[config.mk]
export PLATFORM = ihp-sg13g2
export DESIGN_NAME = secded_stream_codec_flat
export DESIGN_NICKNAME = d
export VERILOG_FILES = /design/src/rtl/secded_pkg.sv /design/src/rtl/secded_stream_codec_if.sv /design/src/rtl/secded_dec_core.sv /design/src/rtl/secded_stream_codec.sv /design/src/flat_wrapper.sv
export SDC_FILE = /design/constraint.sdc
export NUM_CORES = 1
export LEC_CHECK = 0
export BUFFER_PORTS_ARGS = -buffer_cell sg13g2_buf_4
export CAP_MARGIN = 30
export CORE_MARGIN = 20
export CORE_UTILIZATION = 40
export DETAILED_ROUTE_END_ITERATION = 10
export MAX_ROUTING_LAYER = Metal4
export PLACE_DENSITY = 0.66
export REMOVE_ABC_BUFFERS = 1
export SYNTH_ARGS = -nofsm -noshare
export SYNTH_HDL_FRONTEND = slang
export SYNTH_HIERARCHICAL = 1
export SYNTH_SLANG_ARGS = --single-unit
[constraint.sdc]
create_clock -name clk -period 2.95 [get_ports clk]
set_clock_uncertainty 0.05 [all_clocks]
set_input_delay 0.1475 -clock clk [delete_from_list [all_inputs] [get_ports clk]]
set_output_delay 0.1475 -clock clk [all_outputs]
set_load 0.1 [all_outputs]
[src/rtl/secded_pkg.sv]
// Shared sizing helpers and error classification for the SECDED stream codec.
package secded_pkg;

    typedef enum logic [1:0] {
        CLEAN  = 2'd0,
        SINGLE = 2'd1,
        PARITY = 2'd2,
        DOUBLE = 2'd3
    } err_class_e;

    // Smallest R such that 2^R covers every Hamming position plus the zero syndrome.
    function automatic int check_bits(input int data_w);
        int r;
        r = 1;
        while ((1 << r) < data_w + r + 1) begin
            r++;
        end
        return r;
    endfunction

    function automatic int cw_width(input int data_w);
        return data_w + check_bits(data_w) + 1;
    endfunction

    function automatic logic is_pow2(input int pos);
        return (pos != 0) && ((pos & (pos - 1)) == 0);
    endfunction

    // Payload bit index carried at a non-power-of-two Hamming position.
    function automatic int data_idx(input int pos);
        int n;
        n = 0;
        for (int b = 0; b < 31; b++) begin
            if ((1 << b) <= pos) begin
                n++;
            end
        end
        return pos - 1 - n;
    endfunction

endpackage

[src/rtl/secded_stream_codec_if.sv]
// Stream, fault-injection and statistics signals of the SECDED codec in one bundle.
interface secded_stream_codec_if
    import secded_pkg::*;
#(
    parameter int DATA_W = 8,
    parameter int CNT_W  = 16
) ();
    localparam int R    = check_bits(DATA_W);
    localparam int CW_W = cw_width(DATA_W);

    logic              i_valid;
    logic              i_ready;
    logic [DATA_W-1:0] i_data;
    logic [CW_W-1:0]   i_flip_mask;
    logic              o_valid;
    logic              o_ready;
    logic [DATA_W-1:0] o_data;
    logic              o_single_err;
    logic              o_parity_err;
    logic              o_double_err;
    logic [R-1:0]      o_err_pos;
    logic              i_cnt_clr;
    logic [CNT_W-1:0]  o_cnt_corr;
    logic [CNT_W-1:0]  o_cnt_uncorr;

    modport slave (
        input  i_valid, i_data, i_flip_mask, o_ready, i_cnt_clr,
        output i_ready, o_valid, o_data, o_single_err, o_parity_err,
               o_double_err, o_err_pos, o_cnt_corr, o_cnt_uncorr
    );

    modport master (
        output i_valid, i_data, i_flip_mask, o_ready, i_cnt_clr,
        input  i_ready, o_valid, o_data, o_single_err, o_parity_err,
               o_double_err, o_err_pos, o_cnt_corr, o_cnt_uncorr
    );

endinterface

[src/rtl/secded_dec_core.sv]
// Combinational syndrome, classification and single-bit correction of one codeword.
module secded_dec_core
    import secded_pkg::*;
#(
    parameter  int DATA_W = 8,
    localparam int R      = check_bits(DATA_W),
    localparam int CW_W   = cw_width(DATA_W)
) (
    input  logic [CW_W-1:0]   cw,
    output logic [DATA_W-1:0] data,
    output err_class_e        err_class,
    output logic [R-1:0]      syndrome
);

    logic [R-1:0]    syn;
    logic            overall;
    logic [CW_W-1:0] fixed;

    always_comb begin
        syn = '0;
        for (int p = 1; p < CW_W; p++) begin
            if (cw[p]) begin
                syn = syn ^ R'(p);
            end
        end
        overall = ^cw;

        // A syndrome beyond the last position cannot be a single flip.
        err_class = CLEAN;
        if (syn == '0) begin
            err_class = overall ? PARITY : CLEAN;
        end else if (!overall || (int'(syn) > CW_W - 1)) begin
            err_class = DOUBLE;
        end else begin
            err_class = SINGLE;
        end

        fixed = cw;
        for (int p = 1; p < CW_W; p++) begin
            if ((err_class == SINGLE) && (syn == R'(p))) begin
                fixed[p] = ~cw[p];
            end
        end

        data = '0;
        for (int p = 1; p < CW_W; p++) begin
            if (!is_pow2(p)) begin
                data[data_idx(p)] = fixed[p];
            end
        end

        syndrome = syn;
    end

endmodule

[src/rtl/secded_stream_codec.sv]
// Two-stage SECDED encode/inject/decode pipeline with valid/ready flow and saturating error counters.
module secded_stream_codec
    import secded_pkg::*;
#(
    parameter int DATA_W = 8,
    parameter int CNT_W  = 16
) (
    input logic                  clk,
    input logic                  rst,
    secded_stream_codec_if.slave bus
);

    localparam int R    = check_bits(DATA_W);
    localparam int CW_W = cw_width(DATA_W);

    logic              s1_valid_q, s1_valid_d;
    logic [CW_W-1:0]   s1_cw_q, s1_cw_d;
    logic              s2_valid_q, s2_valid_d;
    logic [DATA_W-1:0] s2_data_q, s2_data_d;
    err_class_e        s2_class_q, s2_class_d;
    logic [R-1:0]      s2_pos_q, s2_pos_d;
    logic [CNT_W-1:0]  cnt_corr_q, cnt_corr_d;
    logic [CNT_W-1:0]  cnt_uncorr_q, cnt_uncorr_d;

    logic [CW_W-1:0]   enc_cw;
    logic              par;
    logic              s1_load, s2_load, in_fire, out_fire;
    logic [DATA_W-1:0] dec_data;
    err_class_e        dec_class;
    logic [R-1:0]      dec_syn;

    // Check bits are still zero while their own parity is accumulated.
    always_comb begin
        enc_cw = '0;
        par    = 1'b0;
        for (int p = 1; p < CW_W; p++) begin
            if (!is_pow2(p)) begin
                enc_cw[p] = bus.i_data[data_idx(p)];
            end
        end
        for (int i = 0; i < R; i++) begin
            par = 1'b0;
            for (int p = 1; p < CW_W; p++) begin
                if (((p >> i) & 1) != 0) begin
                    par = par ^ enc_cw[p];
                end
            end
            enc_cw[1 << i] = par;
        end
        enc_cw[0] = ^enc_cw[CW_W-1:1];
    end

    secded_dec_core #(.DATA_W(DATA_W)) u_dec (
        .cw        (s1_cw_q),
        .data      (dec_data),
        .err_class (dec_class),
        .syndrome  (dec_syn)
    );

    always_comb begin
        s2_load  = !s2_valid_q || bus.o_ready;
        s1_load  = !s1_valid_q || s2_load;
        in_fire  = bus.i_valid && s1_load;
        out_fire = s2_valid_q && bus.o_ready;

        s1_valid_d = s1_load ? bus.i_valid : s1_valid_q;
        s1_cw_d    = in_fire ? (enc_cw ^ bus.i_flip_mask) : s1_cw_q;

        // Output registers only change when a new word enters stage 2, keeping them stable under stall.
        s2_valid_d = s2_load ? s1_valid_q : s2_valid_q;
        s2_data_d  = s2_data_q;
        s2_class_d = s2_class_q;
        s2_pos_d   = s2_pos_q;
        if (s2_load && s1_valid_q) begin
            s2_data_d  = dec_data;
            s2_class_d = dec_class;
            s2_pos_d   = dec_syn;
        end

        cnt_corr_d   = cnt_corr_q;
        cnt_uncorr_d = cnt_uncorr_q;
        if (bus.i_cnt_clr) begin
            cnt_corr_d   = '0;
            cnt_uncorr_d = '0;
        end else if (out_fire) begin
            if (((s2_class_q == SINGLE) || (s2_class_q == PARITY)) && (cnt_corr_q != '1)) begin
                cnt_corr_d = cnt_corr_q + 1'b1;
            end
            if ((s2_class_q == DOUBLE) && (cnt_uncorr_q != '1)) begin
                cnt_uncorr_d = cnt_uncorr_q + 1'b1;
            end
        end
    end

    always_ff @(posedge clk) begin
        if (rst) begin
            s1_valid_q   <= 1'b0;
            s1_cw_q      <= '0;
            s2_valid_q   <= 1'b0;
            s2_data_q    <= '0;
            s2_class_q   <= CLEAN;
            s2_pos_q     <= '0;
            cnt_corr_q   <= '0;
            cnt_uncorr_q <= '0;
        end else begin
            s1_valid_q   <= s1_valid_d;
            s1_cw_q      <= s1_cw_d;
            s2_valid_q   <= s2_valid_d;
            s2_data_q    <= s2_data_d;
            s2_class_q   <= s2_class_d;
            s2_pos_q     <= s2_pos_d;
            cnt_corr_q   <= cnt_corr_d;
            cnt_uncorr_q <= cnt_uncorr_d;
        end
    end

    assign bus.i_ready      = s1_load;
    assign bus.o_valid      = s2_valid_q;
    assign bus.o_data       = s2_data_q;
    assign bus.o_single_err = (s2_class_q == SINGLE);
    assign bus.o_parity_err = (s2_class_q == PARITY);
    assign bus.o_double_err = (s2_class_q == DOUBLE);
    assign bus.o_err_pos    = s2_pos_q;
    assign bus.o_cnt_corr   = cnt_corr_q;
    assign bus.o_cnt_uncorr = cnt_uncorr_q;

endmodule

[src/flat_wrapper.sv]
// flat-port wrapper written by rule: the top's interface ports become plain ports
module secded_stream_codec_flat import secded_pkg::*;
#(
    parameter int DATA_W = 8,
    parameter int CNT_W  = 16
)
  (clk, rst, bus_i_valid, bus_i_data, bus_i_flip_mask, bus_o_ready, bus_i_cnt_clr, bus_i_ready, bus_o_valid, bus_o_data, bus_o_single_err, bus_o_parity_err, bus_o_double_err, bus_o_err_pos, bus_o_cnt_corr, bus_o_cnt_uncorr);
  secded_stream_codec_if #(.DATA_W(DATA_W), .CNT_W(CNT_W)) bus_i ();
  input logic clk;
  input logic rst;
  input wire logic [$bits(bus_i.i_valid)-1:0] bus_i_valid;
  input wire logic [$bits(bus_i.i_data)-1:0] bus_i_data;
  input wire logic [$bits(bus_i.i_flip_mask)-1:0] bus_i_flip_mask;
  input wire logic [$bits(bus_i.o_ready)-1:0] bus_o_ready;
  input wire logic [$bits(bus_i.i_cnt_clr)-1:0] bus_i_cnt_clr;
  output wire logic [$bits(bus_i.i_ready)-1:0] bus_i_ready;
  output wire logic [$bits(bus_i.o_valid)-1:0] bus_o_valid;
  output wire logic [$bits(bus_i.o_data)-1:0] bus_o_data;
  output wire logic [$bits(bus_i.o_single_err)-1:0] bus_o_single_err;
  output wire logic [$bits(bus_i.o_parity_err)-1:0] bus_o_parity_err;
  output wire logic [$bits(bus_i.o_double_err)-1:0] bus_o_double_err;
  output wire logic [$bits(bus_i.o_err_pos)-1:0] bus_o_err_pos;
  output wire logic [$bits(bus_i.o_cnt_corr)-1:0] bus_o_cnt_corr;
  output wire logic [$bits(bus_i.o_cnt_uncorr)-1:0] bus_o_cnt_uncorr;
  assign bus_i.i_valid = bus_i_valid;
  assign bus_i.i_data = bus_i_data;
  assign bus_i.i_flip_mask = bus_i_flip_mask;
  assign bus_i.o_ready = bus_o_ready;
  assign bus_i.i_cnt_clr = bus_i_cnt_clr;
  assign bus_i_ready = bus_i.i_ready;
  assign bus_o_valid = bus_i.o_valid;
  assign bus_o_data = bus_i.o_data;
  assign bus_o_single_err = bus_i.o_single_err;
  assign bus_o_parity_err = bus_i.o_parity_err;
  assign bus_o_double_err = bus_i.o_double_err;
  assign bus_o_err_pos = bus_i.o_err_pos;
  assign bus_o_cnt_corr = bus_i.o_cnt_corr;
  assign bus_o_cnt_uncorr = bus_i.o_cnt_uncorr;
  secded_stream_codec #(.DATA_W(DATA_W), .CNT_W(CNT_W)) u_core (.clk(clk), .rst(rst), .bus(bus_i));
endmodule
==> flow_summary_export.csv, run 1 <==
group,metric,value,unit
setup_path,worstSetupEndpointType,"register",
logic_synthesis,synth_cells,412,
setup_path,cpMostUsedCell,"xor2_1",
floorplan,die_y,167.4,µm
global_route,grt_pass1_vias,3305,
global_route,grt_max_degree,17,
setup_path,crit_chain,"xor2_1 -> xnor2_1 -> buf_1 -> and3_1 -> o21ai_1 -> nor3_1 -> xor2_1 -> nand2_1 -> a21oi_1",
detailed_routing,wl_metal4,97,µm
clocking,clkLatencyLatePin,0.34,ns
cells_and_area,final_common_cell,"buf_4",
cells_and_area,diodes,0,
global_route,overflow,0,
logic_synthesis,netlist_area,6496,µm²
logic_synthesis,post_synth_num_cell_types,30,
sta,finalCriticalPeriod,1.555,ns
sta,min_period_over_period,52.70,%
sta,rsz0062_at_grt,"false",
detailed_routing,drc,0,
cells_and_area,final_nets,609,
detailed_routing,metal3WireLength,5.412,mm
floorplan,die_area,28030,µm²
logic_synthesis,ys_ff_latch,61,
global_route,grt_first_pass_wirelength,20.22,mm
detailed_routing,maxUsedRoutingLayer,"Metal4",
clocking,numCtsBuffers,17,
floorplan,coreArea,15870,µm²
sta,drv_fanout,1,
setup_path,worstPathArrival,1.71,ns
floorplan,io-pin-count,75,
clocking,postCtsHoldBufs,9,
sta,finalHoldViolations,0,
cells_and_area,drive_above_1_share,16.61,%
placed_design,dpl.hpwl,9.862,mm
sta,slew-limit-headroom,88.10,%
logic_synthesis,ys.flop_type,"dfrbpq_1",
logic_synthesis,ys.warnings.count,5,
detailed_routing,firstDrtPassIters,4,
min_path,min_to,"u_core/s1_cw_q[5]",
sta,drv_slew,0,
clocking,post-cts-setup-buffers,0,
logic_synthesis,syn_avg_cell_area,15.77,µm²
detailed_routing,metal2_length,6.928,mm
status,status,"finished with violations",
cells_and_area,final_cell_mix,"buf_4 (75), dfrbpq_1 (61), tiehi (61), xnor2_1 (54), nand2_1 (53)",
setup_path,r2r-start,"u_core/s1_cw_q[3]",
global_route,grt_use_total,8.646,%
clocking,clk_pin_slew,0.03,ns
pwr,peakVddDrop,0.002670,V
setup_path,cp_slowest_stage_delay,0.23,ns
global_route,antenna_found_initial,0,
floorplan,tapCellCount,0,
placed_design,port_buffers,74,
setup_path,critPathRequiredTime,3.11,ns
setup_path,path_class,"register to register",
floorplan,die_x,167.4,µm
setup_path,slowest_stage,"dfrbpq_1",
detailed_routing,num_vias,3121,
floorplan,rows,33,
status,violations,"fanout limit",
setup_path,r2r_slack,1.40,ns
placed_design,routabilityCongestion,0.6467,
floorplan,start_util,40.94,%
setup_path,crit_family,"XOR/XNOR gates",
sta,worst-slew-pin-transition,0.2983,ns
setup_path,crit_path_max_fanout,8,
clocking,cts.path.max_buffers,2,
setup_path,critPathLaunchType,"register",
detailed_routing,wl_per_cell,21.30,µm
cells_and_area,area_delta_synth_final,32.96,%
setup_path,reg2reg_depth,9,
clocking,cts.sinks,61,
detailed_routing,drtIter0Drc,110,
clocking,htreeDepth,4,
logic_synthesis,seq_area_frac_synth,46.01,%
detailed_routing,wirelength,12.44,mm
min_path,worstHoldPathCells,4,
setup_path,path_buf_inv,1,
pwr,p_leak,0.5005,µW
min_path,hold_path.class,"input port to register",
pwr,powerDensity,258.3,nW/µm²
detailed_routing,final_antenna_net_count,0,
sta,fin_tns_setup,0,ns
clocking,cts_resized,0,
sta,max_freq,643.2,MHz
detailed_routing,vias_per_cell,5.344,
job,cap_violations,0,
clocking,cts_tree,"built",
clocking,root_buffer,"buf_4",
cells_and_area,fillCellCount,896,
min_path,min_from,"bus_i_data[1]",
sta,hold_ws,0.01304,ns
sta,setup_viol,0,
setup_path,r2r_end,"u_core/bus.o_data[1]",
==> layer usage <==
metal / global-route usage [%] / vias to the layer above
Metal5: - / -
Metal1: - / 1713
Metal2: 16.45 / 1380
Metal3: 9.286 / 28
Metal4: 0 / 0
==> kinds of logic (layout without fill, tap and decap cells) <==
group / count (synthesis) / count (layout) / synth area share, %
flops: 61 / 61 / 46.01
simple gates: 198 / 198 / 26.96
other cells: 1 / 61 / 0.1117
compound gates: 50 / 50 / 7.067
buf+inv: 26 / 138 / 2.709
mux: 3 / 3 / 0.8380
xor+xnor: 73 / 73 / 16.31
==> worst max path at each step <==
stage	start	endpoint	slack, ns	cells after the start
floorplan	u_core/bus.o_valid	u_core/s1_cw_q[0]	1.31	5
global placement	u_core/s1_cw_q[7]	u_core/s2_class_q[1]	1.47	8
detailed placement	u_core/s1_cw_q[3]	u_core/bus.o_data[2]	1.41	9
CTS	u_core/s1_cw_q[3]	u_core/bus.o_data[2]	1.40	9
global route	u_core/s1_cw_q[7]	u_core/bus.o_data[1]	1.30	9
finish	u_core/s1_cw_q[3]	u_core/bus.o_data[1]	1.40	9
==> synthesized netlist by cell type (3+ instances only) <==
cell	count	area (µm²)
dfrbpq_1	61	2988
xnor2_1	54	783.8
nand2_1	53	384.7
nor2_1	49	355.6
a21oi_1	38	344.7
nor3_1	19	172.4
xor2_1	19	275.8
nand3_1	17	154.2
buf_1	14	101.6
and2_1	12	108.9
inv_1	11	59.88
o21ai_1	11	99.79
nand4_1	9	97.98
nor4_1	7	76.20
nor2b_1	5	45.36
and4_1	4	58.06
nand2b_1	4	36.29
nand3b_1	4	50.80
or2_1	4	36.29
and3_1	3	38.10
mux2_1	3	54.43
nor4_2	3	65.32
==> flip-flops by register name, summed over array words and instances, names as in the netlist <==
name	count
u_core/bus.o_cnt_corr	16
u_core/bus.o_cnt_uncorr	16
u_core/bus.o_data	8
u_core/bus.o_err_pos	4
u_core/bus.o_valid	1
u_core/s1_cw_q	13
u_core/s1_valid_q	1
u_core/s2_class_q	2
==> worst reg2reg max path, stage by stage, from the launching register on <==
cell	delay, ns
dfrbpq_1	0.23
xor2_1	0.18
xnor2_1	0.13
buf_1	0.18
and3_1	0.16
o21ai_1	0.10
nor3_1	0.13
xor2_1	0.14
nand2_1	0.07
a21oi_1	0.06
==> layout make-up <==
class	instances	area [µm²]	share of cell area (%)
clock buffers	17	391.9	4.538
clock inverters	3	16.33	0.1891
inverters	11	59.88	0.6933
multi-input cells	324	3324	38.49
flip-flops and latches	61	2988	34.60
tie cells	61	442.7	5.126
repair buffers	107	1413	16.37
==> metrics by stage <==
stage	total power, µW	std cells	util (%)	instance area (µm²)	setup WS [ns]
after detailed placement	1583	553	50.73	8049	1.410
after floorplan	1471	457	-	6815	1.309
after global routing	2320	584	54.43	8637	1.299
after global placement	1574	553	50.73	8049	1.469
final	2231	584	54.43	8637	1.395
after CTS	2243	582	54.23	8604	1.395
==> power breakdown <==
group          internal (µW)  total [µW]  switching [µW]
logic                    159         396             237
registers               1170        1190            22.5
clock network            411         648             236
Note: power is estimated with default switching activity, not from simulation.
==> run 2: changes to the inputs <==
==> constraint.sdc (replaced) <==
create_clock -name clk -period 1.46 [get_ports clk]
set_clock_uncertainty 0.05 [all_clocks]
set_input_delay 0.073 -clock clk [delete_from_list [all_inputs] [get_ports clk]]
set_output_delay 0.073 -clock clk [all_outputs]
set_load 0.1 [all_outputs]
==> run 2 against run 1 <==
The run ends with fanout limit, setup timing unresolved. Die area is the same. Fmax grew 4.9%. Cell count grew 7.5%. First-iteration DRC count grew 10%. Register-to-register slack lost 1.4 ns. Count of clock-buffer cells in the layout is the same. Final area grew 5.9%.
==> flow_summary_export.csv, run 2 (synthesis results as in run 1) <==
group,metric,value,unit
status,status,"finished with violations",
status,violations,"fanout limit, setup timing",
cells_and_area,diodes,0,
setup_path,slowest_stage,"xnor2_1",
setup_path,cp_slowest_stage_delay,0.24,ns
setup_path,cpMostUsedCell,"xnor2_1",
clocking,clkLatencyLatePin,0.32,ns
sta,drv_fanout,1,
sta,finalCriticalPeriod,1.482,ns
pwr,powerDensity,511.4,nW/µm²
placed_design,routabilityCongestion,0.6456,
sta,finalWorstSetupSlack,-0.02218,ns
sta,drv_slew,0,
setup_path,crit_path_max_fanout,5,
detailed_routing,num_vias,3262,
sta,worst-slew-pin-transition,0.2663,ns
clocking,cts_tree,"built",
floorplan,tapCellCount,0,
cells_and_area,final_common_cell,"buf_4",
sta,max_freq,674.7,MHz
sta,fin_tns_setup,-0.04318,ns
sta,finalHoldViolations,0,
global_route,grt_use_total,8.538,%
floorplan,io-pin-count,75,
floorplan,die_x,167.4,µm
clocking,root_buffer,"buf_4",
global_route,grt_pass1_vias,3348,
placed_design,dpl.hpwl,9.785,mm
clocking,htreeDepth,4,
sta,setup_viol,2,
placed_design,port_buffers,74,
sta,slew-limit-headroom,89.38,%
detailed_routing,drc,0,
cells_and_area,area_delta_synth_final,40.81,%
setup_path,critPathLaunchType,"register",
min_path,hold_path.class,"input port to register",
pwr,power,4677,µW
clocking,numCtsBuffers,17,
setup_path,r2r-start,"u_core/s1_cw_q[7]",
cells_and_area,fillCellCount,891,
setup_path,cp-startpoint,"u_core/s1_cw_q[7]",
global_route,overflow,0,
setup_path,worstPathArrival,1.63,ns
floorplan,coreArea,15870,µm²
floorplan,start_util,40.94,%
detailed_routing,vias_per_cell,5.194,
floorplan,die_y,167.4,µm
job,cap_violations,0,
floorplan,die_area,28030,µm²
min_path,min_from,"bus_i_data[0]",
setup_path,critPathRequiredTime,1.61,ns
sta,rsz0062_at_grt,"true",
clocking,cts.path.max_buffers,2,
cells_and_area,drive_above_1_share,18.31,%
clocking,cts.sinks,61,
pwr,p_leak,0.4718,µW
clocking,clk_pin_slew,0.03,ns
detailed_routing,wl_per_cell,20.32,µm
cells_and_area,final_nets,653,
floorplan,rows,33,
global_route,grt_first_pass_wirelength,20.17,mm
setup_path,crit_chain,"xnor2_1 -> xnor2_1 -> and3_1 -> o21ai_1 -> nor3_2 -> xor2_1 -> nand2_1 -> a21oi_1",
detailed_routing,drtIter0Drc,121,
pwr,peakVddDrop,0.01290,V
global_route,grt_max_degree,17,
detailed_routing,wirelength,12.76,mm
setup_path,crit_family,"XOR/XNOR gates",
detailed_routing,firstDrtPassIters,4,
setup_path,path_class,"register to register",
global_route,antenna_found_initial,0,
sta,min_period_over_period,101.5,%
cells_and_area,final_cell_mix,"buf_4 (75), tiehi (61), dfrbpq_1 (57), xnor2_1 (54), nand2_1 (53)",
detailed_routing,final_antenna_net_count,0,
setup_path,worstSetupEndpointType,"register",
setup_path,path_buf_inv,0,
## run 2: what timing repair did
action	CTS	global route
endpoints found under the setup margin	1	9
hold endpoints to repair	19	0
gates resized for setup	0	15
hold buffers	24	0
cloned	0	0
setup buffers	0	14
pin swaps	1	16
## run 2: cell type report
class,instances,area (µm²),share of cell area (%)
Multi-Input combinational cell,324,3377,36.92
Tie cell,61,442.7,4.840
Sequential cell,61,2996,32.75
Inverter,11,59.88,0.6546
Clock buffer,17,391.9,4.285
Timing Repair Buffer,151,1863,20.37
Clock inverter,3,16.33,0.1785
## run 2: metal layers
| layer | track usage (%) | wire [µm] | up-vias |
|---|---|---|---|
| Metal1 | - | - | 1801 |
| Metal2 | 15.59 | 6990 | 1411 |
| Metal3 | 9.668 | 5498 | 50 |
| Metal4 | 0 | 271 | 0 |
| Metal5 | - | 0 | - |
## run 2: worst paths after layout
| check | endpoint | slack (ns) | cells past startpoint |
|---|---|---|---|
| hold / removal | u_core/s1_cw_q[2] | 0.04 | 5 |
| setup reg to reg | u_core/bus.o_data[3] | -0.02 | 8 |
| setup / recovery | u_core/bus.o_data[3] | -0.02 | 8 |
| hold reg to reg | u_core/s1_cw_q[4] | 0.25 | 2 |
## run 2: metrics by stage
| step | cell area (µm²) | setup slack [ns] | cells | utilization, % | hold WS [ns] |
|---|---|---|---|---|---|
| after floorplan | 6815 | -0.1810 | 457 | - | 0.07572 |
| after global placement | 8176 | 0.04183 | 570 | 51.53 | 0.1856 |
| after detailed placement | 8176 | 0.01324 | 570 | 51.53 | 0.1849 |
| after CTS | 8976 | 0.002797 | 614 | 56.57 | 0.01815 |
| after global routing | 9146 | -0.1315 | 628 | 57.64 | 0.02700 |
| final | 9146 | -0.02218 | 628 | 57.64 | 0.03855 |
## run 2: tightest hold or removal path, delay by kind of cell
family,cells,cell delay (ns)
xor+xnor,2,0.13
buf+inv,1,0.07
simple gates,2,0.10
## run 2: where the power goes
group	internal, µW	switching, µW
Combinational	433	550
Sequential	2360	42.7
Clock	829	466
Total	3620	1060
==> run 3: changes to the inputs <==
--- a/config.mk
+++ b/config.mk
@@ -12,7 +12,6 @@
 export DETAILED_ROUTE_END_ITERATION = 10
 export MAX_ROUTING_LAYER = Metal4
 export PLACE_DENSITY = 0.66
-export REMOVE_ABC_BUFFERS = 1
 export SYNTH_ARGS = -nofsm -noshare
 export SYNTH_HDL_FRONTEND = slang
 export SYNTH_HIERARCHICAL = 1
==> run 3 against run 2 <==
The run still ends with fanout limit, setup timing unresolved. Total power is 2.8% higher. Die area unchanged. Sequential share of layout area grew 0.29 points. Critical path depth up 2. Wire length down 1.1%. Register-to-register slack got worse by 0.02 ns. Hold slack worse by 0.027 ns. Core utilization increased by 0.11 points. Worst setup slack got worse by 0.016 ns. First-iteration DRC count is 12% lower. Critical endpoint is now u_core/bus.o_data[1]. Largest power group unchanged.
==> flow_summary_export.csv, run 3 (synthesis results as in run 1) <==
group,metric,value,unit
status,status,"finished with violations",
status,violations,"fanout limit, setup timing",
setup_path,crit_family,"XOR/XNOR gates",
job,cap_violations,0,
sta,slew-limit-headroom,88.13,%
clocking,clkLatencyLatePin,0.33,ns
sta,min_period_over_period,102.6,%
clocking,cts_tree,"built",
detailed_routing,final_antenna_net_count,0,
setup_path,critPathLaunchType,"register",
clocking,cts.sinks,61,
pwr,p_sw_share,22.75,%
cells_and_area,drive_above_1_share,21.50,%
global_route,antenna_found_initial,0,
detailed_routing,drtIter0Drc,106,
cells_and_area,final_nets,642,
setup_path,worstSetupEndpointType,"register",
setup_path,cpMostUsedCell,"xor2_1",
setup_path,crit_chain,"xor2_1 -> xnor2_1 -> buf_2 -> nor3_1 -> o21ai_1 -> buf_1 -> nor3_2 -> xor2_1 -> nand2_1 -> a21oi_1",
setup_path,crit_path_max_fanout,6,
cells_and_area,final_common_cell,"buf_4",
sta,setup_viol,1,
placed_design,dp_slack,-0.02440,ns
placed_design,routabilityCongestion,0.7057,
setup_path,critPathRequiredTime,1.61,ns
setup_path,path_buf_inv,2,
detailed_routing,metal3WireLength,5.489,mm
cells_and_area,multiInputGateArea,3351,µm²
pwr,p_leak,0.4761,µW
clocking,root_buffer,"buf_4",
floorplan,start_util,40.94,%
sta,max_freq,667.5,MHz
global_route,grt_max_degree,17,
cells_and_area,regArea,3028,µm²
pwr,internal-power,3713,µW
cells_and_area,fin_util,57.76,%
setup_path,slowest_stage,"dfrbpq_2",
cells_and_area,fin_area,9165,µm²
pwr,peakVddDrop,0.01473,V
pwr,p_sw,1094,µW
cells_and_area,diodes,0,
global_route,grt_pass1_vias,3361,
sta,hold_ws,0.01199,ns
detailed_routing,num_vias,3232,
floorplan,die_x,167.4,µm
sta,finalCriticalPeriod,1.498,ns
detailed_routing,wl_per_cell,20.09,µm
pwr,seqPwrFrac,49.9,%
detailed_routing,drc,0,
floorplan,io-pin-count,75,
clocking,htreeDepth,4,
sta,fin_tns_setup,-0.03817,ns
floorplan,coreArea,15870,µm²
floorplan,die_y,167.4,µm
detailed_routing,wl_metal4,128,µm
sta,drv_fanout,1,
sta,finalWorstSetupSlack,-0.03817,ns
setup_path,cp_slowest_stage_delay,0.19,ns
placed_design,placed_area,8156,µm²
pwr,powerDensity,524.5,nW/µm²
floorplan,rows,33,
setup_path,path_class,"register to register",
cells_and_area,final_cell_mix,"buf_4 (75), tiehi (61), xnor2_1 (54), nand2_1 (52), nor2_1 (49)",
placed_design,port_buffers,74,
clocking,clk_pin_slew,0.03,ns
global_route,grt_first_pass_wirelength,20.35,mm
global_route,overflow,0,
sta,finalHoldViolations,0,
placed_design,dpl.hpwl,9.588,mm
sta,rsz0062_at_grt,"true",
pwr,p_clk_share,29.8,%
detailed_routing,vias_per_cell,5.146,
sta,drv_slew,0,
cells_and_area,fillCellCount,874,
floorplan,tapCellCount,0,
detailed_routing,firstDrtPassIters,5,
min_path,hold_path.class,"input port to register",
detailed_routing,metal2_length,6.998,mm
global_route,grt_use_total,8.666,%
clocking,cts.path.max_buffers,2,
pwr,combPwrFrac,20.4,%
detailed_routing,wirelength,12.62,mm
cells_and_area,area_delta_synth_final,41.09,%
floorplan,die_area,28030,µm²
sta,worst-slew-pin-transition,0.2977,ns
clocking,numCtsBuffers,17,
setup_path,worstPathArrival,1.65,ns
run 3: cell type report:
type	count	share of cell area (%)
Clock buffer	28	5.147
Clock inverter	3	0.1782
Inverter	11	0.6731
Multi-Input combinational cell	324	36.57
Sequential cell	61	33.04
Tie cell	61	4.831
Timing Repair Buffer	140	19.56
run 3: per-stage QoR:
step	power [µW]	instances
floorplan	2987	472
global placement	3215	562
detailed placement	3223	562
CTS	4732	619
global route	4998	628
finish	4807	628
run 3: final timing paths:
path	endpoint	slack, ns	startpoint	depth (start not counted)
hold reg to reg	u_core/s1_cw_q[8]	0.26	u_core/s1_cw_q[8]	2
setup reg to reg	u_core/bus.o_data[1]	-0.04	u_core/s1_cw_q[2]	10
hold / removal	u_core/s1_cw_q[2]	0.01	bus_i_flip_mask[2]	5
setup / recovery	u_core/bus.o_data[1]	-0.04	u_core/s1_cw_q[2]	10
run 3: what timing repair did:
| item | CTS | global route |
|---|---|---|
| setup endpoints to repair | 5 | 9 |
| pin swaps | 3 | 13 |
| hold buffers | 23 | 0 |
| hold endpoints to repair | 18 | 0 |
| gates resized for setup | 0 | 13 |
| setup buffers | 3 | 9 |
run 3: power by group through the flow:
stage	logic [µW]	clock network, µW	registers, µW
6_report	980	1430	2400
2_1_floorplan	486	0	2500
3_3_place_gp	800	0	2410
5_1_grt	1060	1540	2400
4_1_cts	873	1460	2390
3_5_place_dp	807	0	2420
run 3: tightest hold or removal path, delay by kind of cell:
kind	cells	cell delay [ns]
xor+xnor	2	0.12
simple gates	2	0.10
buf+inv	1	0.06
run 3: metal layers:
layer	track usage, %	vias to the layer above	share of wire (%)
Metal1	-	1790	-
Metal2	15.77	1408	55
Metal3	9.853	34	44
Metal4	0	0	1.0
Metal5	-	-	0
